## src/rtl/calc_pkg.sv

```systemverilog
// Shared calculator definitions: entry FSM states, key code type and
// keypad geometry. Imported by the keypad scanner and the entry FSM.
package calc_pkg;

    localparam int KEY_ROWS = 4;
    localparam int KEY_COLS = 4;

    typedef logic [3:0] key_code_t;

    typedef enum logic [1:0] {
        GET_A  = 2'd0,
        GET_B  = 2'd1,
        GET_OP = 2'd2,
        SHOW   = 2'd3
    } entry_state_t;

    // Key code is 4*row + col, i.e. {row, col} for a 4x4 pad.
    function automatic key_code_t key_index(input logic [1:0] row, input logic [1:0] col);
        return {row, col};
    endfunction

endpackage

```

## src/rtl/keypad_scanner.sv

```systemverilog
// Matrix keypad scanner with debounce.
//   clock, reset : system clock, asynchronous active-high reset
//   row_n        : raw keypad rows (active-low), synchronized internally
//   col_n        : column drive, exactly one bit low
//   key_event    : one-cycle pulse when a single key becomes stably pressed
//   key_code     : code of the stable key (valid with key_event)
module keypad_scanner
    import calc_pkg::*;
#(
    parameter int SCAN_DIV       = 100000,
    parameter int DEBOUNCE_SCANS = 4
) (
    input  logic                clock,
    input  logic                reset,
    input  logic [KEY_ROWS-1:0] row_n,
    output logic [KEY_COLS-1:0] col_n,
    output logic                key_event,
    output key_code_t           key_code
);

    localparam int DWELL_W = (SCAN_DIV > 1) ? $clog2(SCAN_DIV) : 1;
    localparam int MATCH_W = $clog2(DEBOUNCE_SCANS + 1);
    localparam logic [DWELL_W-1:0] DWELL_LAST = DWELL_W'(SCAN_DIV - 1);
    localparam logic [MATCH_W-1:0] MATCH_FULL = MATCH_W'(DEBOUNCE_SCANS);

    logic [KEY_ROWS-1:0] row_sync1_reg, row_sync2_reg;
    logic [DWELL_W-1:0]  dwell_reg;
    logic [1:0]          col_idx_reg;
    // Hits accumulated over the columns already sampled in this scan:
    // 0, 1, or 2 meaning "two or more".
    logic [1:0]          acc_hits_reg;
    key_code_t           acc_code_reg;
    logic                prev_pressed_reg, prev_multi_reg;
    key_code_t           prev_code_reg;
    logic [MATCH_W-1:0]  match_cnt_reg;
    logic                stable_pressed_reg, stable_multi_reg;
    key_code_t           stable_code_reg;
    logic                key_event_reg;

    logic [KEY_ROWS-1:0] row_low;
    logic [1:0]          col_hits, scan_hits;
    logic [1:0]          col_row;
    logic [2:0]          hit_sum;
    logic                scan_pressed, scan_multi, last_dwell;
    key_code_t           scan_code, acc_code_next;
    logic                scan_match;
    logic [MATCH_W-1:0]  match_next;

    for (genvar gi = 0; gi < KEY_ROWS; gi++) begin : g_row_low
        assign row_low[gi] = ~row_sync2_reg[gi];
    end

    assign col_n      = ~(KEY_COLS'(1) << col_idx_reg);
    assign last_dwell = (dwell_reg == DWELL_LAST);
    assign key_event  = key_event_reg;
    assign key_code   = stable_code_reg;

    // Hits in the column currently driven, plus the first low row index.
    always_comb begin
        col_hits = 2'd0;
        col_row  = 2'd0;
        for (int r = 0; r < KEY_ROWS; r++) begin
            if (row_low[r]) begin
                if (col_hits == 2'd0) col_row = 2'(r);
                col_hits = (col_hits == 2'd0) ? 2'd1 : 2'd2;
            end
        end
    end

    // Scan result as it would stand if this column closed the scan.
    always_comb begin
        hit_sum       = {1'b0, acc_hits_reg} + {1'b0, col_hits};
        scan_hits     = (hit_sum >= 3'd2) ? 2'd2 : hit_sum[1:0];
        scan_pressed  = (scan_hits == 2'd1);
        scan_multi    = (scan_hits == 2'd2);
        scan_code     = '0;
        if (scan_pressed)
            scan_code = (acc_hits_reg == 2'd1) ? acc_code_reg : key_index(col_row, col_idx_reg);
        acc_code_next = (acc_hits_reg == 2'd0 && col_hits == 2'd1)
                        ? key_index(col_row, col_idx_reg) : acc_code_reg;
        // The multi-key flag takes part in the comparison so a ghost pattern
        // must itself be stable before it replaces the stable state.
        scan_match    = (scan_pressed == prev_pressed_reg) && (scan_multi == prev_multi_reg)
                        && (scan_code == prev_code_reg);
        match_next    = MATCH_W'(1);
        if (scan_match)
            match_next = (match_cnt_reg == MATCH_FULL) ? MATCH_FULL : match_cnt_reg + 1'b1;
    end

    always_ff @(posedge clock or posedge reset) begin
        if (reset) begin
            row_sync1_reg      <= '1;
            row_sync2_reg      <= '1;
            dwell_reg          <= '0;
            col_idx_reg        <= 2'd0;
            acc_hits_reg       <= 2'd0;
            acc_code_reg       <= '0;
            prev_pressed_reg   <= 1'b0;
            prev_multi_reg     <= 1'b0;
            prev_code_reg      <= '0;
            match_cnt_reg      <= '0;
            stable_pressed_reg <= 1'b0;
            stable_multi_reg   <= 1'b0;
            stable_code_reg    <= '0;
            key_event_reg      <= 1'b0;
        end else begin
            row_sync1_reg <= row_n;
            row_sync2_reg <= row_sync1_reg;
            key_event_reg <= 1'b0;
            if (last_dwell) begin
                dwell_reg   <= '0;
                col_idx_reg <= col_idx_reg + 2'd1;
                if (col_idx_reg == 2'd3) begin
                    acc_hits_reg     <= 2'd0;
                    acc_code_reg     <= '0;
                    prev_pressed_reg <= scan_pressed;
                    prev_multi_reg   <= scan_multi;
                    prev_code_reg    <= scan_code;
                    match_cnt_reg    <= match_next;
                    if (match_next == MATCH_FULL) begin
                        stable_pressed_reg <= scan_pressed;
                        stable_multi_reg   <= scan_multi;
                        stable_code_reg    <= scan_code;
                        // Only a clean release (no keys at all) arms the next
                        // event; leaving a ghost pattern or sliding from one
                        // key to another never fires.
                        key_event_reg <= scan_pressed && !stable_pressed_reg && !stable_multi_reg;
                    end
                end else begin
                    acc_hits_reg <= scan_hits;
                    acc_code_reg <= acc_code_next;
                end
            end else begin
                dwell_reg <= dwell_reg + 1'b1;
            end
        end
    end

endmodule

```

## src/rtl/keypad_entry.sv

```systemverilog
// Keypad entry front end for the calculator: scans the keypad and assembles
// operand A, operand B and the opcode from successive key presses.
//   clock, reset   : system clock, asynchronous active-high reset
//   clear          : asynchronous abort level, synchronized internally
//   row_n / col_n  : keypad matrix (active-low)
//   A, B, Opcode   : captured entry
//   entry_state    : GET_A / GET_B / GET_OP / SHOW
//   operands_valid : high while A/B/Opcode form a complete entry
//   go             : one-cycle pulse when an entry completes
module keypad_entry
    import calc_pkg::*;
#(
    parameter int SCAN_DIV       = 100000,
    parameter int DEBOUNCE_SCANS = 4
) (
    input  logic       clock,
    input  logic       reset,
    input  logic       clear,
    input  logic [3:0] row_n,
    output logic [3:0] col_n,
    output logic [3:0] A,
    output logic [3:0] B,
    output logic [3:0] Opcode,
    output logic [1:0] entry_state,
    output logic       operands_valid,
    output logic       go
);

    logic         key_event;
    key_code_t    key_code;
    logic         clear_sync1_reg, clear_sync2_reg;
    entry_state_t state_reg;
    key_code_t    a_reg, b_reg, op_reg;
    logic         valid_reg, go_reg;

    keypad_scanner #(
        .SCAN_DIV       (SCAN_DIV),
        .DEBOUNCE_SCANS (DEBOUNCE_SCANS)
    ) u_scanner (
        .clock     (clock),
        .reset     (reset),
        .row_n     (row_n),
        .col_n     (col_n),
        .key_event (key_event),
        .key_code  (key_code)
    );

    assign A              = a_reg;
    assign B              = b_reg;
    assign Opcode         = op_reg;
    assign entry_state    = state_reg;
    assign operands_valid = valid_reg;
    assign go             = go_reg;

    always_ff @(posedge clock or posedge reset) begin
        if (reset) begin
            clear_sync1_reg <= 1'b0;
            clear_sync2_reg <= 1'b0;
        end else begin
            clear_sync1_reg <= clear;
            clear_sync2_reg <= clear_sync1_reg;
        end
    end

    always_ff @(posedge clock or posedge reset) begin
        if (reset) begin
            state_reg <= GET_A;
            a_reg     <= '0;
            b_reg     <= '0;
            op_reg    <= '0;
            valid_reg <= 1'b0;
            go_reg    <= 1'b0;
        end else begin
            go_reg <= 1'b0;
            if (clear_sync2_reg) begin
                // Clear wins; a key_event arriving now is discarded.
                state_reg <= GET_A;
                a_reg     <= '0;
                b_reg     <= '0;
                op_reg    <= '0;
                valid_reg <= 1'b0;
            end else if (key_event) begin
                case (state_reg)
                    GET_A: begin
                        a_reg     <= key_code;
                        state_reg <= GET_B;
                    end
                    GET_B: begin
                        b_reg     <= key_code;
                        state_reg <= GET_OP;
                    end
                    GET_OP: begin
                        op_reg    <= key_code;
                        valid_reg <= 1'b1;
                        go_reg    <= 1'b1;
                        state_reg <= SHOW;
                    end
                    SHOW: begin
                        // First key of a new entry; B and Opcode keep old values.
                        a_reg     <= key_code;
                        valid_reg <= 1'b0;
                        state_reg <= GET_B;
                    end
                    default: state_reg <= GET_A;
                endcase
            end
        end
    end

endmodule

```

## config.mk

```make
export PLATFORM = asap7
export DESIGN_NAME = keypad_entry
export DESIGN_NICKNAME = d
export VERILOG_FILES = /design/src/rtl/calc_pkg.sv /design/src/rtl/keypad_scanner.sv /design/src/rtl/keypad_entry.sv
export SDC_FILE = /design/constraint.sdc
export NUM_CORES = 1
export LEC_CHECK = 0
export ABC_AREA = 0
export BUFFER_PORTS_ARGS = -buffer_cell BUFx2_ASAP7_75t_R
export CAP_MARGIN = 40
export CORE_ASPECT_RATIO = 0.6
export CORE_MARGIN = 2.5
export CORE_UTILIZATION = 54
export CORNER = BC
export CTS_CLUSTER_SIZE = 28
export DETAILED_ROUTE_END_ITERATION = 8
export PLACE_DENSITY_LB_ADDON = 0.2
export SYNTH_ARGS = -nofsm -noshare
export SYNTH_HDL_FRONTEND = slang
export SYNTH_SLANG_ARGS = --single-unit
```

## constraint.sdc

```tcl
# times in ps, capacitances in fF
create_clock -name clock -period 800 [get_ports clock]
set_clock_uncertainty 20 [all_clocks]
set_input_delay 40 -clock clock [delete_from_list [all_inputs] [get_ports clock]]
set_output_delay 40 -clock clock [all_outputs]
set_load 0.5 [all_outputs]
```

After elaboration in Yosys (flattened, before gate mapping)
Index checks and enable logic that the tools add are counted.
Widths: inputs -> output; s select.
{"block": "word_totals", "input_bits": 7, "regBits": 67, "output_inout_bits": 20, "word_cells": 112}
{"block": "op_classes", "order_cmp": 1, "n_addsub": 4, "reduce_logical": 26, "n_mux": 43, "n_bitwise": 1, "eq_ne": 14, "n_shift": 1}
{"op": "$mux 4", "n": 13}
{"op": "$mux 2", "n": 15}
{"op": "$add 17x1->17 const B", "n": 1}
{"op": "$eq 17x17->1 const B", "n": 1}
{"op": "$mux 17", "n": 1}
{"op": "$reduce_and 2->1", "n": 6}
{"op": "$logic_not 2->1", "n": 5}
{"op": "$mux 1", "n": 10}
{"op": "$reduce_bool 2->1", "n": 5}
{"op": "$eq 2x1->1 const B", "n": 4}
{"op": "$eq 2x2->1 const B", "n": 4}
{"op": "$eq 3x3->1 const B", "n": 2}
{"op": "$mux 3", "n": 2}
{"op": "$pmux 2 s3", "n": 1}
{"op": "$logic_and 1x1->1", "n": 5}
{"op": "$eq 4x4->1", "n": 1}
{"op": "$not 4->4", "n": 1}
{"op": "$shl 1x2->4 const A", "n": 1}
{"op": "$add 2x2->3", "n": 1}
{"op": "$add 3x1->3 const B", "n": 1}
{"op": "$ge 3x2->1 const B", "n": 1}
{"op": "$reduce_and 3->1", "n": 1}
{"op": "$reduce_bool 3->1", "n": 1}
{"op": "$add 2x1->2 const B", "n": 1}
{"op": "4 further kinds", "n": 6}

Longest topological paths before layout
Gate-level depths: netlist (run 1).
{"block": "logic_depth", "ltp_word": 22, "depth_mapped": 10, "ltp_nobuf": 7}

Cells and area by module
From an unflattened synthesis (run 1), not the netlist that was laid out.
{"block": "hier_totals", "hier_cells": 331, "area_unflattened_um2": 49.601}
{"module": "keypad_scanner", "seq_area_each_um2": 18.575, "n_inst": 1, "cells_each": 249, "area_each_um2": 37.194}
{"module": "keypad_entry", "seq_area_each_um2": 6.823, "n_inst": 1, "cells_each": 82, "area_each_um2": 12.408}

Least setup slack after synthesis (run 1)
OpenSTA, ideal clock, no wires.
{"block": "synth_timing", "path_kind": "register to register", "from": "register u_scanner.dwell_reg[0]", "to": "register u_scanner.dwell_reg[15]", "path_buffers": 0, "required_time_ps": 765.3, "synth_period_minus_slack_ps": 295.8, "setup_ps": 14.7, "path_slack_ps": 504.2, "path_stages_with_launch": 8, "t_arrival_ps": 261.2, "cell_sequence": "DFFASRHQNx1 OR5x1 OR3x2 OR5x1 OR3x2 OR3x2 XNOR2x2 AND2x2"}
{"block": "synth_via", "elab_chain_cells": 2, "elab_cells_between_ends": 3, "cone_classes": "1 x add/sub; 1 x eq/ne; 1 x mux"}
{"item": "from (decl)", "line_no": "keypad_scanner.sv:27", "text": "logic [DWELL_W-1:0] dwell_reg;"}
{"item": "from (signal assigned)", "line_no": "keypad_scanner.sv:134", "text": "dwell_reg <= dwell_reg + 1'b1;"}
{"item": "$add 17x1->17 / $eq 17x17->1 (equally long branches)", "line_no": "keypad_scanner.sv:134, keypad_scanner.sv:54"}
{"item": "$mux 17 *", "line_no": "keypad_scanner.sv:110", "text": "if (last_dwell) begin"}
Mark *: on every way between the ends. The rest lies on a longest branch, timed or not.
A chain may end at the register's enable or synchronous reset.

Worst setup path after layout (run 1)
{"block": "layout_timing", "from": "register u_scanner.acc_hits_reg[1]", "to": "register u_scanner.stable_code_reg[1] (netlist: u_scanner.key_code[1])"}
{"block": "layout_via", "elab_chain_cells": 10, "elab_cells_between_ends": 16, "cone_classes": "1 x add/sub; 1 x order compare; 7 x eq/ne; 4 x mux; 3 x reduce/logical"}
{"item": "from (decl)", "line_no": "keypad_scanner.sv:31", "text": "logic [1:0] acc_hits_reg;"}
{"item": "from (signal assigned)", "line_no": "keypad_scanner.sv:130", "text": "acc_hits_reg <= scan_hits;"}
{"item": "$add 2x2->3", "line_no": "keypad_scanner.sv:72", "text": "hit_sum = {1'b0, acc_hits_reg} + {1'b0, col_hits};"}
{"item": "$ge 3x2->1", "line_no": "keypad_scanner.sv:73", "text": "scan_hits = (hit_sum >= 3'd2) ? 2'd2 : hit_sum[1:0];"}
{"item": "$mux 2", "line_no": "keypad_scanner.sv:73"}
{"item": "$eq 2x1->1 / $eq 2x2->1 (equally long branches)", "line_no": "keypad_scanner.sv:74, keypad_scanner.sv:75"}
{"item": "$mux 4 / $eq 1x1->1 (equally long branches)", "line_no": "keypad_scanner.sv:77, keypad_scanner.sv:83"}
{"item": "$eq 4x4->1 / $logic_and 1x1->1 (equally long branches)", "line_no": "keypad_scanner.sv:84, keypad_scanner.sv:83"}
{"item": "$logic_and 1x1->1", "line_no": "keypad_scanner.sv:84", "text": "&& (scan_code == prev_code_reg);"}
{"item": "$mux 3", "line_no": "keypad_scanner.sv:86", "text": "if (scan_match)"}
{"item": "$eq 3x3->1", "line_no": "keypad_scanner.sv:120", "text": "if (match_next == MATCH_FULL) begin"}
{"item": "$reduce_and 3->1 (no source line)"}
{"item": "to (signal assigned)", "line_no": "keypad_scanner.sv:123", "text": "stable_code_reg <= scan_code;"}
{"item": "to (decl)", "line_no": "keypad_scanner.sv:37", "text": "key_code_t stable_code_reg;"}
Several ways; a longest one is shown, not always the timed one.

==> results.json, run 1 <==
{
  "status": "completed",
  "core_region_area_um2": 90.9,
  "combinationalPowerShare_pct": 8.2,
  "clk_latency_ps": 47,
  "slew_headroom_pct": 66.9,
  "io-pin-count": 27,
  "post-route-util_pct": 65.3,
  "overflow": 0,
  "drive_gt1_share_pct": 32.6,
  "synth_top_area_share_pct": 49.9,
  "synthArstFlopShare_pct": 100,
  "gp_congestion": 0.578,
  "critPathKind": "reg2reg",
  "leakage_nw": 29.5,
  "grtUsageTotal_pct": 5.31,
  "ys_ff_latch": 67,
  "cp_max_fo": 14,
  "final.setup.tns_ps": 0,
  "place_hpwl_um": 680,
  "yosys_warnings": 1,
  "cp_slowest_cell": "DFFASRHQNx1",
  "drc": 0,
  "finalSetupViolCount": 0,
  "viasPerCell": 7.05,
  "grt_pass1_vias": 2976,
  "grt_max_degree": 42,
  "p_seq_share_pct": 38.5,
  "n_antenna_cell": 0,
  "place_ws_ps": 481,
  "io_buffers": 26,
  "p_int_uw": 141,
  "syn_area_per_cell_um2": 0.153,
  "hold_violations": 0,
  "cpMostUsedCell": "OA211x2",
  "die_w_um": 17.5,
  "fin_crit_ps": 327,
  "nNetsFinal": 441,
  "tightest_slew_ps": 106,
  "cts_made_buffers": 9,
  "route.m3.wl_um": 432,
  "synth_most_common_cell": "DFFASRHQNx1",
  "yosysTopAreaCell": "DFFASRHQNx1",
  "drt_iter0_markers": 116,
  "yosys-top-cells-count": "67 x DFFASRHQNx1, 46 x INVx1, 19 x NAND2x1",
  "fp-row-count": 27,
  "cp_cell_sequence": "INVx1 > OR4x1 > OA211x2 > OA31x2 > OA211x2 > NAND3x1 > OA21x2",
  "max_cap_viol_count": 0,
  "ant_nets": 0,
  "synth.area.top_cells": "DFFASRHQNx1 50%, OA211x2 4.1%, INVx1 3.9%",
  "die_y_um": 12.5,
  "setup_ws_ps": 473,
  "cts_setup_buffers": 0,
  "vias": 3478,
  "path_clk_slew_ps": 16,
  "end_kind": "register",
  "arrival_ps": 340,
  "hold_ws_ps": 1.61,
  "fmax_mhz": 3060,
  "place_inst": 461,
  "p_clk_share_pct": 53.3,
  "wl_m2_um": 361,
  "critPathRequiredTime_ps": 813,
  "crit_path_start_kind": "register",
  "slowest_delay_ps": 77,
  "ir_drop_mv": 1.03,
  "highest_layer": "M5",
  "final_cells": 493,
  "swShare_pct": 29.3,
  "syn_inst": 333,
  "fillers": 463,
  "grt_pass1_wl_um": 1480,
  "start_util_pct": 56.0,
  "die_area_um2": 220,
  "slew_violations": 0,
  "synthToLayoutAreaGrowth_pct": 16.5,
  "syn-cell-area_um2": 50.9,
  "cts_tree": "done",
  "cts_htree_levels": 3,
  "clock_sinks": 67,
  "wl_m4_um": 112,
  "root_buffer": "BUFx4",
  "placedInstanceArea_um2": 56.2,
  "design_area_um2": 59.4,
  "first_pass_iters": 3,
  "worst_hold_path_type": "in2async",
  "avgRoutedWirePerCell_um": 1.88,
  "synthDistinctLibCells": 37,
  "period_share_pct": 40.9,
  "largest_reg_flops": 17,
  "clockBufferDepth": 2,
  "routed_wl_um": 929,
  "power_uw": 200,
  "p_per_area_nw_per_um2": 3370,
  "synth_ff_type": "DFFASRHQNx1",
  "ys_seq_area_share_pct": 49.9,
  "net-switching-power_uw": 58.5,
  "rsz0062_at_grt": "no"
}
## power by group through the flow
| stage | combinational, mW | clock (mW) | sequential [mW] |
|---|---|---|---|
| 6_report | 0.0163 | 0.107 | 0.0770 |
| 5_1_grt | 0.0173 | 0.112 | 0.0769 |
| 4_1_cts | 0.0161 | 0.108 | 0.0770 |
| 3_5_place_dp | 0.0144 | 0 | 0.0790 |
| 3_3_place_gp | 0.0136 | 0 | 0.0790 |
| 2_1_floorplan | 0.0142 | 0 | 0.0778 |
## cell families (layout without fill, tap and decap cells)
logic type / Yosys count / after routing / synth area share [%]
AOI/OAI and AO/OA: 87 / 87 / 20.7
other: 1 / 67 / 0.0859
DFF: 67 / 67 / 49.9
adders and majority gates: 1 / 1 / 0.258
and+or+nand+nor: 99 / 99 / 18.1
buffers and inverters: 65 / 105 / 6.84
xor gates and xnor gates: 13 / 13 / 4.09
## routing by layer
| metal | GRT usage [%] | up-vias |
|---|---|---|
| M7 | 0 | - |
| M6 | 0 | 0 |
| M5 | 1.37 | 0 |
| M4 | 2.18 | 39 |
| M3 | 9.61 | 237 |
| M2 | 12.8 | 1932 |
| M1 | - | 1270 |
## placed cells by master, fill, tap and decap left out, drive strengths merged
master     count
OA211         18
AND5           1
OA21          18
XNOR2          5
INV           48
AOI21         11
NAND3          1
AND2          15
OR5            4
OR4            5
TIEHI         67
MAJ            1
AO21          13
XOR2           8
OAI22          4
OR3           13
NAND2         19
AO31           5
BUF           57
NOR2          13
AND4           9
DFFASRHQN     67
OAI21         11
OR2            4
AO32           1
AND3          15
AO211          1
OA31           1
AOI211         1
OA33           1
AO22           1
AO33           1
## worst max-delay path, delay by kind of cell, from the launching register on
family | cells | cell delay, ps
buffers and inverters | 1 | 44
and+or+nand+nor | 2 | 65
DFF | 1 | 77
AOI/OAI and AO/OA | 4 | 105
## worst paths after layout
kind	startpoint	to	slack, ps	depth (start not counted)
max in group asynchronous	reset	u_scanner.match_cnt_reg[1]	693	4
worst min-delay path	reset	u_scanner.dwell_reg[14]	2	3
min in group clock	row_n[2]	u_scanner.row_sync1_reg[2]	6	4
worst min register to register	u_scanner.row_sync1_reg[3]	u_scanner.row_sync2_reg[3]	9	1
worst max register to register	u_scanner.acc_hits_reg[1]	u_scanner.key_code[1]	473	7
worst max-delay path	u_scanner.acc_hits_reg[1]	u_scanner.key_code[1]	473	7
## repair_timing
action,CTS,global route
hold buffers,16,0
endpoints found under the hold margin,23,0
gates resized for setup,0,0
## area by class of cell
class / count / area (um2) / area share (%)
Clock buffer: 14 / 1.87 / 3.14
Multi-Input combinational cell: 200 / 22.0 / 37.1
Tap cell: 54 / 1.57 / 2.65
Sequential cell: 67 / 25.4 / 42.8
Inverter: 46 / 2.03 / 3.41
Timing Repair Buffer: 43 / 3.38 / 5.70
Tie cell: 67 / 2.93 / 4.94
Clock inverter: 2 / 0.160 / 0.270
(Power assumes the default switching activity.)
==> run 2: changes to the inputs <==
- ABC_AREA: 0 -> 1
- clock period: 800 -> 290 ps (I/O delays scaled with it)
==> run 2 against run 1 <==
The flow now finishes with violations (negative setup slack). Combinational power grew to 3.8 times the previous value. First-iteration DRC count is 45% lower. Synthesized cell count increased by 7.8%. Sequential share of layout area shrank 3.0 points. Synthesized area rose by 1.3%. Maximum frequency rose by 11%. Core utilization grew 4.7 points. Routed wire length up 0.11%. Cell count rose by 15%. Sequential cell count unchanged. Sequential power grew to 2.7 times the previous value. Final area is 7.6% higher. Critical path type unchanged. Largest power group unchanged.
==> results.json, run 2 <==
{
  "status": "finished, violations left",
  "violations": "negative setup slack",
  "grt_max_degree": 47,
  "overflow": 0,
  "die_area_um2": 221,
  "arrival_ps": 315,
  "first_pass_iters": 4,
  "core_region_area_um2": 91.3,
  "end_kind": "register",
  "grt_pass1_wl_um": 1580,
  "synthToLayoutAreaGrowth_pct": 23.8,
  "ir_drop_mv": 2.78,
  "tightest_slew_ps": 76.4,
  "path_buf_inv": 2,
  "grt_pass1_vias": 3194,
  "fmax_mhz": 3410,
  "syn_area_per_cell_um2": 0.144,
  "combinationalPowerShare_pct": 11.7,
  "crit_family": "simple AND/OR/NAND/NOR gates",
  "cp_cell_sequence": "NOR2x2 > BUFx3 > AOI21x1 > NOR2x1 > OAI21x1 > NOR2x2 > NAND2x2 > XOR2x1 > INVx2 > NAND2x2 > NOR3x2 > NAND3x2 > NOR2x2",
  "n_antenna_cell": 0,
  "power_uw": 527,
  "clk_latency_ps": 46,
  "cpMostUsedCell": "NOR2x2",
  "p_int_uw": 369,
  "synthDistinctLibCells": 30,
  "slew_violations": 0,
  "syn-cell-area_um2": 51.6,
  "place_hpwl_um": 701,
  "syn_inst": 359,
  "cp_slowest_cell": "DFFASRHQNx1",
  "setup_ws_ps": -3.39,
  "ys_ff_latch": 67,
  "yosysTopAreaCell": "DFFASRHQNx1",
  "leakage_nw": 31.7,
  "finalSetupViolCount": 4,
  "largest_reg_flops": 17,
  "routed_wl_um": 930,
  "die_y_um": 12.6,
  "start_util_pct": 56.5,
  "vias": 3484,
  "viasPerCell": 6.12,
  "swShare_pct": 30.0,
  "p_per_area_nw_per_um2": 8240,
  "gp_congestion": 0.566,
  "drive_gt1_share_pct": 28.0,
  "hold_ws_ps": 3.29,
  "worst_hold_path_type": "in2async",
  "p_clk_share_pct": 48.4,
  "critPathRequiredTime_ps": 311,
  "p_seq_share_pct": 39.9,
  "nNetsFinal": 518,
  "synth_ff_type": "DFFASRHQNx1",
  "avgRoutedWirePerCell_um": 1.63,
  "cts_made_buffers": 9,
  "cp_max_fo": 6,
  "cts_tree": "done",
  "fin_crit_ps": 293,
  "drt_iter0_markers": 64,
  "yosys-top-cells-count": "82 x INVx1, 67 x DFFASRHQNx1, 35 x NOR2x1",
  "layout_common_cells": "81 x INVx1, 67 x DFFASRHQNx1, 67 x TIEHIx1, 57 x BUFx2, 34 x NOR2x1",
  "rsz0062_at_grt": "yes",
  "period_share_pct": 101,
  "net-switching-power_uw": 158,
  "crit_path_start_kind": "register",
  "cts_htree_levels": 3,
  "cp.depth": 13,
  "yosys_warnings": 1,
  "clockBufferDepth": 2,
  "ant_nets": 0,
  "path_clk_slew_ps": 16,
  "ys_seq_area_share_pct": 49.2,
  "critPathKind": "reg2reg",
  "slew_headroom_pct": 76.1,
  "io_buffers": 26,
  "io-pin-count": 27,
  "synth_most_common_cell": "INVx1",
  "synth.area.top_cells": "DFFASRHQNx1 49%, INVx1 7.0%, NOR2x1 5.9%",
  "root_buffer": "BUFx4",
  "final_common_cell": "INVx1",
  "synth_top_area_share_pct": 49.2,
  "synthArstFlopShare_pct": 100,
  "hold_violations": 0,
  "slowest_delay_ps": 50,
  "die_w_um": 17.6,
  "max_cap_viol_count": 0,
  "grtUsageTotal_pct": 5.43,
  "r2r_cells": 13,
  "clock_sinks": 67,
  "fp-row-count": 27,
  "drc": 0
}
## run 2: routing by layer
layer  track usage [%]  vias to the layer above  routed length [um]
M2                13.0                     1889                 361
M1                   -                     1362                   -
M3                10.2                      199                 449
M4                2.10                       30                 101
M7                   0                        -                   0
M5                1.14                        2                  16
M6                   0                        2                   0
## run 2: cell type report
| cell class | count | area (um2) |
|---|---|---|
| fill | 471 | 27.5 |
| clock buffer | 14 | 1.65 |
| tie | 67 | 2.93 |
| tap | 54 | 1.57 |
| sequential | 67 | 25.4 |
| inverter | 87 | 3.92 |
| multi-input combinational | 202 | 22.3 |
| clock inverter | 1 | 0.0729 |
| timing repair buffer | 77 | 6.05 |
## run 2: worst reg2reg max path, stage delays in order (launching register included)
cell and delay [ps]:
DFFASRHQNx1 50, NOR2x2 18, BUFx3 19, AOI21x1 11
NOR2x1 15, OAI21x1 14, NOR2x2 25, NAND2x2 17
XOR2x1 24, INVx2 10, NAND2x2 16, NOR3x2 20
NAND3x2 20, NOR2x2 9
## run 2: metrics by stage
stage / setup WS, ps / cells / cell area (um2) / setup TNS, ps / util, %
2_1_floorplan: -2.76 / 425 / 54.5 / -4.72 / -
3_3_place_gp: -0.0626 / 519 / 59.4 / -0.0626 / 65.0
3_5_place_dp: -4.82 / 519 / 59.4 / -17.0 / 65.0
4_1_cts: -3.27 / 567 / 63.6 / -5.51 / 69.6
5_1_grt: -13.9 / 569 / 63.9 / -96.3 / 69.9
6_report: -3.39 / 569 / 63.9 / -9.78 / 69.9
## run 2: cells by family (layout without fill, tap and decap cells)
kind of cell | Yosys count | in the layout | synth area share (%)
AO/OA/AOI/OAI | 70 | 70 | 14.3
XOR/XNOR | 15 | 15 | 4.69
buffers and inverters | 89 | 179 | 7.86
AND/OR/NAND/NOR | 117 | 117 | 23.8
flip-flops | 67 | 67 | 49.2
other | 1 | 67 | 0.0848
## run 2: what timing repair did
| item | in CTS | in global routing |
|---|---|---|
| hold endpoints to repair | 26 | 0 |
| gates resized for setup | 0 | 1 |
| endpoints found under the setup margin | 9 | 9 |
| setup buffers | 4 | 2 |
| pin swaps | 3 | 10 |
| hold buffers | 29 | 0 |
## run 2: power groups by stage
stage / combinational (mW) / clock (mW) / sequential, mW
finish: 0.0616 / 0.255 / 0.210
global route: 0.0650 / 0.270 / 0.210
CTS: 0.0598 / 0.258 / 0.210
detailed placement: 0.0496 / 0 / 0.216
global placement: 0.0491 / 0 / 0.216
floorplan: 0.0383 / 0 / 0.216
## run 2: worst paths after layout
| kind | start | endpoint | slack (ps) |
|---|---|---|---|
| worst max-delay path | u_scanner.row_sync2_reg[1] | u_scanner.key_event | -3 |
| worst min-delay path | reset | u_scanner.match_cnt_reg[0] | 3 |
| worst max register to register | u_scanner.row_sync2_reg[1] | u_scanner.key_event | -3 |
| worst min register to register | u_scanner.row_sync1_reg[1] | u_scanner.row_sync2_reg[1] | 9 |
| max in group asynchronous | reset | u_scanner.row_sync1_reg[1] | 194 |
| min in group clock | row_n[3] | u_scanner.row_sync1_reg[3] | 7 |
